## src/rtl/cpu_ctrl_seq_pkg.sv

```systemverilog
// Shared definitions for the control sequencer: state encodings, opcode classes, CSR map.
package cpu_ctrl_seq_pkg;

    typedef enum logic [3:0] {
        ST_IDLE      = 4'd0,
        ST_FETCH     = 4'd1,
        ST_WAIT_INST = 4'd2,
        ST_DECODE    = 4'd3,
        ST_CALC      = 4'd4,
        ST_MEM_RD    = 4'd5,
        ST_MEM_WR    = 4'd6,
        ST_BRANCH    = 4'd7,
        ST_RETIRE    = 4'd8,
        ST_HALT      = 4'd9,
        ST_ERROR     = 4'd10
    } state_t;

    localparam logic [5:0] OP_NOP   = 6'd0;
    localparam logic [5:0] OP_ALU   = 6'd1;
    localparam logic [5:0] OP_LOAD  = 6'd2;
    localparam logic [5:0] OP_STORE = 6'd3;
    localparam logic [5:0] OP_BE    = 6'd4;
    localparam logic [5:0] OP_BNE   = 6'd5;
    localparam logic [5:0] OP_HALT  = 6'd63;

    localparam int CSR_CTRL        = 0;
    localparam int CSR_STATUS      = 1;
    localparam int CSR_STEP        = 2;
    localparam int CSR_INST_COUNT  = 3;
    localparam int CSR_STALL_COUNT = 4;
    localparam int CSR_TIMEOUT     = 5;

    // States in which the watchdog counts cycles spent waiting on something external.
    function automatic logic is_watched(state_t s);
        return s inside {ST_FETCH, ST_WAIT_INST, ST_CALC, ST_MEM_RD, ST_MEM_WR};
    endfunction

endpackage

```

## src/rtl/cpu_ctrl_csr.sv

```systemverilog
// CSR slave: CTRL/STEP/TIMEOUT registers, saturating perf counters and registered read mux.
module cpu_ctrl_csr
    import cpu_ctrl_seq_pkg::*;
#(
    parameter int          DATA_BITS     = 32,
    parameter int          CSR_ADDR_BITS = 3,
    parameter int unsigned TIMEOUT_RST   = 255
) (
    input  logic                     clk,
    input  logic                     rst,
    input  logic [CSR_ADDR_BITS-1:0] addr,
    input  logic                     read,
    input  logic                     write,
    input  logic [DATA_BITS-1:0]     writedata,
    output logic [DATA_BITS-1:0]     readdata,
    output logic                     readdatavalid,
    input  logic [3:0]               fsm_state,
    input  logic                     halted,
    input  logic                     error,
    input  logic                     inst_done,
    input  logic                     stall,
    output logic                     run,
    output logic                     step_mode,
    output logic                     clear,
    output logic                     step,
    output logic [DATA_BITS-1:0]     timeout
);

    logic [DATA_BITS-1:0] inst_count;
    logic [DATA_BITS-1:0] stall_count;
    logic [DATA_BITS-1:0] rdata;
    logic                 wr_ctrl;
    logic                 wr_step;
    logic                 wr_timeout;

    assign wr_ctrl    = write && (addr == CSR_ADDR_BITS'(CSR_CTRL));
    assign wr_step    = write && (addr == CSR_ADDR_BITS'(CSR_STEP));
    assign wr_timeout = write && (addr == CSR_ADDR_BITS'(CSR_TIMEOUT));

    always_comb begin
        rdata = '0;
        case (addr)
            CSR_ADDR_BITS'(CSR_CTRL):        rdata = DATA_BITS'({step_mode, run});
            CSR_ADDR_BITS'(CSR_STATUS):      rdata = DATA_BITS'({error, halted, fsm_state});
            CSR_ADDR_BITS'(CSR_INST_COUNT):  rdata = inst_count;
            CSR_ADDR_BITS'(CSR_STALL_COUNT): rdata = stall_count;
            CSR_ADDR_BITS'(CSR_TIMEOUT):     rdata = timeout;
            default:                         rdata = '0;
        endcase
    end

    // clear and step are one-cycle pulses seen by the FSM the cycle after the write.
    always_ff @(posedge clk) begin
        if (!rst) begin
            run           <= 1'b0;
            step_mode     <= 1'b0;
            clear         <= 1'b0;
            step          <= 1'b0;
            timeout       <= DATA_BITS'(TIMEOUT_RST);
            inst_count    <= '0;
            stall_count   <= '0;
            readdata      <= '0;
            readdatavalid <= 1'b0;
        end else begin
            clear <= 1'b0;
            step  <= wr_step;
            if (wr_ctrl) begin
                run       <= writedata[0];
                step_mode <= writedata[1];
                clear     <= writedata[2];
            end
            if (wr_timeout) begin
                timeout <= writedata;
            end
            if (clear) begin
                inst_count  <= '0;
                stall_count <= '0;
            end else begin
                if (inst_done && (inst_count != '1)) begin
                    inst_count <= inst_count + DATA_BITS'(1);
                end
                if (stall && (stall_count != '1)) begin
                    stall_count <= stall_count + DATA_BITS'(1);
                end
            end
            readdatavalid <= read;
            readdata      <= read ? rdata : '0;
        end
    end

endmodule

```

## src/rtl/cpu_ctrl_seq.sv

```systemverilog
// Instruction sequencer: fetch/decode FSM with per-phase watchdog, driving ALU/memory/branch.
// Unit handshake: start is a one-cycle pulse on state entry; complete is sampled every cycle from then on, start cycle included.
module cpu_ctrl_seq
    import cpu_ctrl_seq_pkg::*;
#(
    parameter int          INST_BITS     = 32,
    parameter int          DATA_BITS     = 32,
    parameter int          CSR_ADDR_BITS = 3,
    parameter int unsigned TIMEOUT_RST   = 255
) (
    input  logic                     clk,
    input  logic                     rst,
    input  logic                     i_empty,
    output logic                     o_fetch_req,
    input  logic [INST_BITS-1:0]     i_inst,
    input  logic                     i_inst_valid,
    output logic                     o_calc_start,
    output logic [5:0]               o_calc_op,
    input  logic                     i_calc_complete,
    output logic                     o_read_mem_start,
    input  logic                     i_read_mem_complete,
    output logic                     o_write_mem_start,
    input  logic                     i_write_mem_complete,
    input  logic [DATA_BITS-1:0]     i_src0,
    input  logic [DATA_BITS-1:0]     i_src1,
    output logic                     o_be_bne,
    output logic                     o_inst_complete,
    output logic                     o_halted,
    output logic                     o_error,
    input  logic [CSR_ADDR_BITS-1:0] i_addr,
    input  logic                     i_read,
    input  logic                     i_write,
    input  logic [DATA_BITS-1:0]     i_writedata,
    output logic [DATA_BITS-1:0]     o_readdata,
    output logic                     o_readdatavalid
);

    state_t               state;
    state_t               state_next;
    logic [5:0]           opcode;
    logic                 taken;
    logic                 entered;
    logic [DATA_BITS-1:0] wd_count;
    logic [DATA_BITS-1:0] timeout;
    logic                 run, step_mode, clear, step;
    logic                 wd_hit;
    logic                 unused_inst_bits;

    assign unused_inst_bits = ^i_inst[INST_BITS-7:0];

    // wd_count holds cycles already spent in the state, so the limit is hit on the TIMEOUT-th cycle.
    assign wd_hit = (timeout != '0) && is_watched(state) && (wd_count >= timeout - DATA_BITS'(1));

    always_ff @(posedge clk) begin
        if (!rst) begin
            state <= ST_IDLE;
        end else begin
            state <= state_next;
        end
    end

    always_ff @(posedge clk) begin
        if (!rst) begin
            opcode   <= '0;
            taken    <= 1'b0;
            entered  <= 1'b0;
            wd_count <= '0;
        end else begin
            entered <= (state_next != state);
            if ((state == ST_WAIT_INST) && i_inst_valid) begin
                opcode <= i_inst[INST_BITS-1 -: 6];
            end
            taken <= (state == ST_BRANCH) &&
                     ((opcode == OP_BE) ? (i_src0 == i_src1) : (i_src0 != i_src1));
            if (state_next != state) begin
                wd_count <= '0;
            end else if (is_watched(state) && (wd_count != '1)) begin
                wd_count <= wd_count + DATA_BITS'(1);
            end
        end
    end

    always_comb begin
        state_next = state;
        case (state)
            ST_IDLE:      if (run || (step && step_mode)) state_next = ST_FETCH;
            ST_FETCH:     if (!i_empty) state_next = ST_WAIT_INST;
                          else if (wd_hit) state_next = ST_ERROR;
            ST_WAIT_INST: if (i_inst_valid) state_next = ST_DECODE;
                          else if (wd_hit) state_next = ST_ERROR;
            ST_DECODE: begin
                case (opcode)
                    OP_NOP:          state_next = ST_RETIRE;
                    OP_ALU:          state_next = ST_CALC;
                    OP_LOAD:         state_next = ST_MEM_RD;
                    OP_STORE:        state_next = ST_MEM_WR;
                    OP_BE, OP_BNE:   state_next = ST_BRANCH;
                    OP_HALT:         state_next = ST_HALT;
                    default:         state_next = ST_ERROR;
                endcase
            end
            ST_CALC:      if (i_calc_complete) state_next = ST_RETIRE;
                          else if (wd_hit) state_next = ST_ERROR;
            ST_MEM_RD:    if (i_read_mem_complete) state_next = ST_RETIRE;
                          else if (wd_hit) state_next = ST_ERROR;
            ST_MEM_WR:    if (i_write_mem_complete) state_next = ST_RETIRE;
                          else if (wd_hit) state_next = ST_ERROR;
            ST_BRANCH:    state_next = ST_RETIRE;
            ST_RETIRE:    state_next = (run && !step_mode) ? ST_FETCH : ST_IDLE;
            ST_HALT,
            ST_ERROR:     if (clear) state_next = ST_IDLE;
            default:      state_next = ST_IDLE;
        endcase
    end

    always_comb begin
        o_fetch_req       = (state == ST_FETCH) && !i_empty;
        o_calc_start      = (state == ST_CALC) && entered;
        o_calc_op         = o_calc_start ? opcode : 6'd0;
        o_read_mem_start  = (state == ST_MEM_RD) && entered;
        o_write_mem_start = (state == ST_MEM_WR) && entered;
        o_inst_complete   = (state == ST_RETIRE);
        o_be_bne          = (state == ST_RETIRE) && taken;
        o_halted          = (state == ST_HALT);
        o_error           = (state == ST_ERROR);
    end

    cpu_ctrl_csr #(
        .DATA_BITS     (DATA_BITS),
        .CSR_ADDR_BITS (CSR_ADDR_BITS),
        .TIMEOUT_RST   (TIMEOUT_RST)
    ) u_csr (
        .clk           (clk),
        .rst           (rst),
        .addr          (i_addr),
        .read          (i_read),
        .write         (i_write),
        .writedata     (i_writedata),
        .readdata      (o_readdata),
        .readdatavalid (o_readdatavalid),
        .fsm_state     (state),
        .halted        (o_halted),
        .error         (o_error),
        .inst_done     (o_inst_complete),
        .stall         ((state == ST_FETCH) && i_empty),
        .run           (run),
        .step_mode     (step_mode),
        .clear         (clear),
        .step          (step),
        .timeout       (timeout)
    );

endmodule
```

## config.mk

```make
export PLATFORM = ihp-sg13g2
export DESIGN_NAME = cpu_ctrl_seq
export DESIGN_NICKNAME = d
export VERILOG_FILES = /design/src/rtl/cpu_ctrl_seq_pkg.sv /design/src/rtl/cpu_ctrl_csr.sv /design/src/rtl/cpu_ctrl_seq.sv
export SDC_FILE = /design/constraint.sdc
export NUM_CORES = 1
export LEC_CHECK = 0
export ABC_CLOCK_PERIOD_IN_PS = 5700
export BUFFER_PORTS_ARGS = -buffer_cell sg13g2_buf_2
export CORE_MARGIN = 35
export CORE_UTILIZATION = 41
export DETAILED_ROUTE_END_ITERATION = 7
export PLACE_DENSITY = 0.62
export SLEW_MARGIN = 15
export SYNTH_ARGS = -nofsm -noshare
export SYNTH_HDL_FRONTEND = slang
export SYNTH_SLANG_ARGS = --single-unit
```

## constraint.sdc

```tcl
create_clock -name clk -period 5.7 [get_ports clk]
set_clock_uncertainty 0.1 [all_clocks]
set_input_delay 0.855 -clock clk [delete_from_list [all_inputs] [get_ports clk]]
set_output_delay 0.855 -clock clk [all_outputs]
set_load 0.1 [all_outputs]
```

==> reports/results.ini, run 1 <==
[drt]
dr.pass1.iters=5
post-route-drc-count=0
drtAntennaViolNets=0
initialDrtViolationCount=448
routed_wl_um=44000
vias=9484
vias_per_cell=5.68
wl_per_cell_um=26.3

[min_path]
min_to=u_csr.stall_count[9]$_SDFFE_PP0P_
worstHoldPathCells=2
min_path_type=reg2reg
min_from=u_csr.stall_count[9]$_SDFFE_PP0P_

[timing]
final.setup.tns_ns=0
period_needed_ns=2.98
slew_headroom_pct=83.7
fin_crit_sh_pct=52.2
holdWs_ns=0.208
finalSetupViolCount=0
finalMaxSlewViolations=0
tightest_slew_ns=0.409
fin_ws_ns=2.72
hold_viol=0
clock.fmax_mhz=336
drv_fanout=1
rsz0062_at_grt=false

[cts]
numCtsBuffers=49
cts_resized=0
clock_latency_ns=0.37
post-cts-setup-buffers=0
cts.clk_slew.worst_paths_ns=0.03
root_buffer=buf_8
holdBufCountCts=0
cts_num_sinks=177
htreeDepth=5
cts_tree=done
cts_buffer_depth=3

[synth]
yosys_warnings=1
synthFlopType=dfrbpq_1
synth.distinct_cells=43
ys_seq_elements=177
synthCells=1313
syn_area_um2=20000
synth-seq-area-share_pct=43.3
synth_top_area_share_pct=43.3
ys_top_cells_by_area=dfrbpq_1 43%, xnor2_1 6.6%, nand2_1 5.1%, nor2_1 5.1%, a22oi_1 3.7%
yosys.area.top_type=dfrbpq_1
postSynthAreaPerCell_um2=15.2

[global_routing]
grt_antenna_before_repair=0
grt-ovfl-total=0
gr-usage-metal2_pct=16.1
grt_pass1_wl_um=67000
use_metal3_pct=11.3
grt_max_degree=17
busiest_layer=Metal2
grt_util_metal4_pct=0.0398
grt_usage_pct=6.76
grt_pass1_vias=9706

[pwr]
ir_drop_uv=4370
powerDensity_nw_per_um2=130
total_power_uw=3080
leakage_uw=1.60

[setup_path]
crit_required_ns=5.84
cp-start-kind=register
path_class=reg2reg
path_delay_family=simple AND/OR/NAND/NOR gates
r2r_cells=13
path_cells=nor4_2, and3_1, and3_2, buf_1, a21o_1, a21o_1, nand4_1, nor4_2, nand3_1, a21oi_2, and2_1, buf_1, nor3_2
r2r_start=u_csr.timeout[5]$_SDFFE_PN1P_
worst_path_largest_cell_delay_ns=0.28
r2r_end=wd_count[24]$_SDFFE_PP0P_
crit_start=u_csr.timeout[5]$_SDFFE_PN1P_
critical-path-slowest-cell=and3_1
reg2reg_slack_ns=2.72
cp.arrival_ns=3.12
crit_fanout=8
crit_buf_inv=2
endpoint_kind=register

[floorplan]
die_area_um2=84700
die_h_um=291
pin_count=187
core_area_um2=47600
taps=0
die_w_um=291
start_util_pct=42.1
fp-row-count=57

[final_layout]
nNetsFinal=1796
area_growth_pct=18.0
final_layout_size_suffix_gt1_share_pct=14.7
num_antenna_cells=0

[placement]
hpwl_um=35400
io_buffers=160
finalWeightedCongestion=0.599
dp_slack_ns=2.74

[job]
cap_viol_max_count=0

[status]
status=finished with violations
violations=fanout limit

per-layer routing:
metal	share of wire [%]	wire (µm)	vias to the layer above
Metal2	51	22500	4226
Metal3	46	20300	176
Metal4	2.7	1200	0
Metal1	-	-	5082
Metal5	0	0	-
final cells by class:
cell class	instances	area (µm²)
fill	2837	23900
multi-input combinational	948	9740
sequential	177	8670
timing repair buffer	229	1950
clock buffer	49	1500
tie	177	1280
inverter	74	403
clock inverter	15	81.6
through the flow:
| step | std cells | instance area [µm²] | utilization (%) |
|---|---|---|---|
| 3_5_place_dp | 1605 | 22000 | 46.3 |
| 3_3_place_gp | 1605 | 22000 | 46.3 |
| 5_1_grt | 1669 | 23600 | 49.7 |
| 2_1_floorplan | 1489 | 21300 | - |
| 4_1_cts | 1669 | 23600 | 49.7 |
| 6_report | 1669 | 23600 | 49.7 |
Yosys cell counts, types with 17 or more instances:
cell type,number
and2_1,41
nor2_1,140
a22oi_1,68
nand3_1,49
xnor2_1,91
nand2b_1,28
xor2_1,48
a21oi_1,70
nor4_1,17
o21ai_1,41
and4_1,19
nor3_1,44
inv_1,74
buf_1,75
nand4_1,32
dfrbpq_1,177
nand2_1,140
nor2b_1,22
worst reg2reg max path: stages (launching register included):
cell and delay [ns]:
dfrbpq_1 0.27, nor4_2 0.27, and3_1 0.28, and3_2 0.21
buf_1 0.17, a21o_1 0.16, a21o_1 0.11, nand4_1 0.18
nor4_2 0.20, nand3_1 0.12, a21oi_2 0.21, and2_1 0.22
buf_1 0.26, nor3_2 0.09
how the worst max path moves through the flow:
stage	end	slack [ns]	cells after the start
after floorplan	o_calc_op[0]	2.47	6
after global placement	wd_count[11]$_SDFFE_PP0P_	2.81	13
after detailed placement	wd_count[28]$_SDFFE_PP0P_	2.74	13
after CTS	wd_count[29]$_SDFFE_PP0P_	2.73	13
after global routing	wd_count[28]$_SDFFE_PP0P_	2.48	13
final	wd_count[24]$_SDFFE_PP0P_	2.72	13
where the power goes:
group | internal, µW | switching [µW] | total (µW)
combinational | 51.7 | 80.8 | 133
sequential | 1680 | 7.80 | 1690
clock | 841 | 413 | 1250
placed cells by master, fill, tap and decap left out, types with 48 or more instances in the layout:
master	Yosys	routed
a21oi_1	70	70
a22oi_1	68	68
buf_1	75	69
buf_2	14	160
dfrbpq_1	177	177
inv_1	74	89
nand2_1	140	140
nand3_1	49	49
nor2_1	140	140
tiehi	1	177
xnor2_1	91	91
xor2_1	48	48
state kept, by name, indices dropped and copies added, names as in the netlist, 4 cells and up:
name and cells:
opcode 6, u_csr.inst_count 32, u_csr.stall_count 32, state 4, u_csr.timeout 32, u_csr.readdata 32
wd_count 32
logic make-up after synthesis:
group	Yosys count	synth area share, %
flip-flops	177	43.3
AO/OA/AOI/OAI	202	10.3
AND/OR/NAND/NOR	598	27.2
buffers and inverters	187	8.02
multiplexers	9	1.02
other	1	0.0363
XOR/XNOR	139	10.1
Power figures use the tool's default switching activity.
==> run 2: changes to the inputs <==
--- a/config.mk
+++ b/config.mk
@@ -5,12 +5,13 @@
 export SDC_FILE = /design/constraint.sdc
 export NUM_CORES = 1
 export LEC_CHECK = 0
-export ABC_CLOCK_PERIOD_IN_PS = 5700
+export ABC_AREA = 1
+export ABC_CLOCK_PERIOD_IN_PS = 2500
 export BUFFER_PORTS_ARGS = -buffer_cell sg13g2_buf_2
 export CORE_MARGIN = 35
 export CORE_UTILIZATION = 41
 export DETAILED_ROUTE_END_ITERATION = 7
-export PLACE_DENSITY = 0.62
+export PLACE_DENSITY = 0.65
 export SLEW_MARGIN = 15
 export SYNTH_ARGS = -nofsm -noshare
 export SYNTH_HDL_FRONTEND = slang
==> constraint.sdc (replaced) <==
create_clock -name clk -period 2.5 [get_ports clk]
set_clock_uncertainty 0.1 [all_clocks]
set_input_delay 0.375 -clock clk [delete_from_list [all_inputs] [get_ports clk]]
set_output_delay 0.375 -clock clk [all_outputs]
set_load 0.1 [all_outputs]
==> run 2 against run 1 <==
Against the previous run:
- the flow finishes with violations (fanout limit, setup timing)
- utilization grew 9.4 points
- global-route usage increased by 1.2 points
- worst setup slack got worse by 3.8 ns
- total power grew 130%
- cell count increased by 20%
- clock-buffer cell count is the same
- largest cell class unchanged
==> reports/results.ini, run 2 <==
[cts]
cts_tree=done
cts_num_sinks=177
cts_buffer_depth=3
numCtsBuffers=49
htreeDepth=5
cts.clk_slew.worst_paths_ns=0.03
clock_latency_ns=0.38
root_buffer=buf_8
holdBufCountCts=0

[floorplan]
die_area_um2=79700
core_area_um2=44100
die_w_um=282
taps=0
fp-row-count=55
start_util_pct=41.9
die_h_um=282
pin_count=187

[placement]
io_buffers=160
finalWeightedCongestion=0.600
dp_slack_ns=-1.01
hpwl_um=37300
placed_cells=1805

[drt]
initialDrtViolationCount=519
routed_wl_um=49000
vias=10700
dr.pass1.iters=5
vias_per_cell=5.35
drtAntennaViolNets=0
wl_per_cell_um=24.5
post-route-drc-count=0

[synth]
ys_top_cells_by_area=dfrbpq_1 47%, nand2_1 6.9%, nor2_1 6.2%, a21oi_1 5.6%, inv_1 4.4%
yosys.area.top_type=dfrbpq_1
synth_top_area_share_pct=46.9
ys_seq_elements=177
ys_top_cells_by_count=177 x dfrbpq_1, 176 x nand2_1, 157 x nor2_1
synth.distinct_cells=30
yosysMostFrequentCell=dfrbpq_1
synthCells=1294
syn_area_um2=18500
yosys_warnings=1
synthFlopType=dfrbpq_1
synth-seq-area-share_pct=46.9
postSynthAreaPerCell_um2=14.3

[final_layout]
nFillCells=2449
final_common_cell=buf_1
final_cell_count_no_fill=2003
num_antenna_cells=0
most-common-layout-cells=323 x buf_1, 179 x buf_2, 177 x tiehi, 172 x dfrbpq_1, 151 x inv_1
nNetsFinal=2130
area_growth_pct=40.8
final_layout_size_suffix_gt1_share_pct=22.9

[global_routing]
grt_pass1_vias=10900
grt_antenna_before_repair=0
grt_pass1_wl_um=74200
grt-ovfl-total=0
grt_max_degree=17
grt_usage_pct=7.97

[setup_path]
critical-path-slowest-cell=dfrbpq_2
crit_top_cell=nand4_1
crit_buf_inv=6
r2r_start=u_csr.timeout[0]$_SDFFE_PN1P_
path_class=reg2reg
cp.arrival_ns=3.68
endpoint_kind=register
crit_start=u_csr.timeout[0]$_SDFFE_PN1P_
path_delay_family=simple AND/OR/NAND/NOR gates
crit_required_ns=2.66
cp-start-kind=register
worst_path_largest_cell_delay_ns=0.19
crit_fanout=8

[timing]
finalSetupViolCount=72
rsz0062_at_grt=true
finalMaxSlewViolations=0
drv_fanout=1
slew_headroom_pct=75.2
fin_ws_ns=-1.03
tightest_slew_ns=0.622
holdWs_ns=0.0626
fin_crit_sh_pct=141
period_needed_ns=3.53
hold_viol=0
clock.fmax_mhz=284

[pwr]
ir_drop_uv=7080
leakage_uw=1.27
powerDensity_nw_per_um2=273

[job]
cap_viol_max_count=0

[min_path]
min_from=i_writedata[26]
min_path_type=in2reg

[status]
status=finished with violations
violations=fanout limit, setup timing

[run 2: cell count changes after synthesis, moves of 17 or more]
cell      change
buf_1        -30
nor2b_2      +30
xor2_1       -19
and2_1       -36
nand2b_1     -22
inv_1        +76
o21ai_1      +21
nand2_1      +36
a21oi_1      +44
and4_1       -19
a22oi_1      -28
nor3_1       +43
xnor2_1      -46
nor2_1       +17
[run 2: logic make-up (layout without fill, tap and decap cells)]
group                  count (synthesis)  count (layout)  share of synthesized area, %
AO/OA/AOI/OAI                        221             221                          11.4
XOR/XNOR                              74              74                          5.81
buffers and inverters                203             736                          7.27
flip-flops                           177             177                          46.9
other                                  1             177                        0.0392
AND/OR/NAND/NOR                      618             618                          28.6
[run 2: per-layer routing]
layer   global-route usage (%)  wire length (µm)
Metal5                       0                26
Metal2                    19.0             25000
Metal4                   0.269              1800
Metal3                    13.1             22200
[run 2: layout make-up]
type	count	area, µm²	share of cell area (%)
multi-input combinational	913	9120	35.0
sequential	177	8680	33.3
timing repair buffer	522	4520	17.3
clock buffer	49	1500	5.78
tie	177	1280	4.93
inverter	150	849	3.26
clock inverter	15	81.6	0.314
[run 2: stage by stage]
| stage | util (%) | area, µm² | total power [µW] | setup TNS, ns |
|---|---|---|---|---|
| after global routing | 59.0 | 26000 | 7300 | -76.83 |
| after global placement | 51.3 | 22600 | 4220 | -47.36 |
| after floorplan | - | 19900 | 4090 | -28.95 |
| after detailed placement | 51.3 | 22600 | 4220 | -50.74 |
| after CTS | 58.2 | 25700 | 7100 | -48.38 |
| final | 59.0 | 26000 | 7100 | -52.87 |
[run 2: repair_timing]
action                     in CTS  in global routing
pin swaps                      29                 35
setup buffers                 156                 81
setup endpoints to repair      70                 80
gates resized for setup        76                 76
[run 2: worst register-to-register path, delay by kind of cell (launching register included)]
kind / cells / stage delay, ns
AOI/OAI and AO/OA: 2 / 0.12
DFF: 1 / 0.19
and+or+nand+nor: 25 / 2.31
buffers and inverters: 6 / 0.69
[run 2: power breakdown]
part	switching (µW)	total, µW	internal [µW]
registers	11.4	3860	3850
logic	213	358	145
clock network	958	2880	1920
total	1180	7100	5910
[run 2: path summary, 6_finish.rpt]
path	endpoint	slack (ns)	depth (start not counted)
setup reg to reg	wd_count[22]$_SDFFE_PP0P_	-1.03	33
setup / recovery	wd_count[22]$_SDFFE_PP0P_	-1.03	33
hold reg to reg	u_csr.stall_count[20]$_SDFFE_PP0P_	0.23	2
hold / removal	u_csr.timeout[26]$_SDFFE_PN0P_	0.06	3
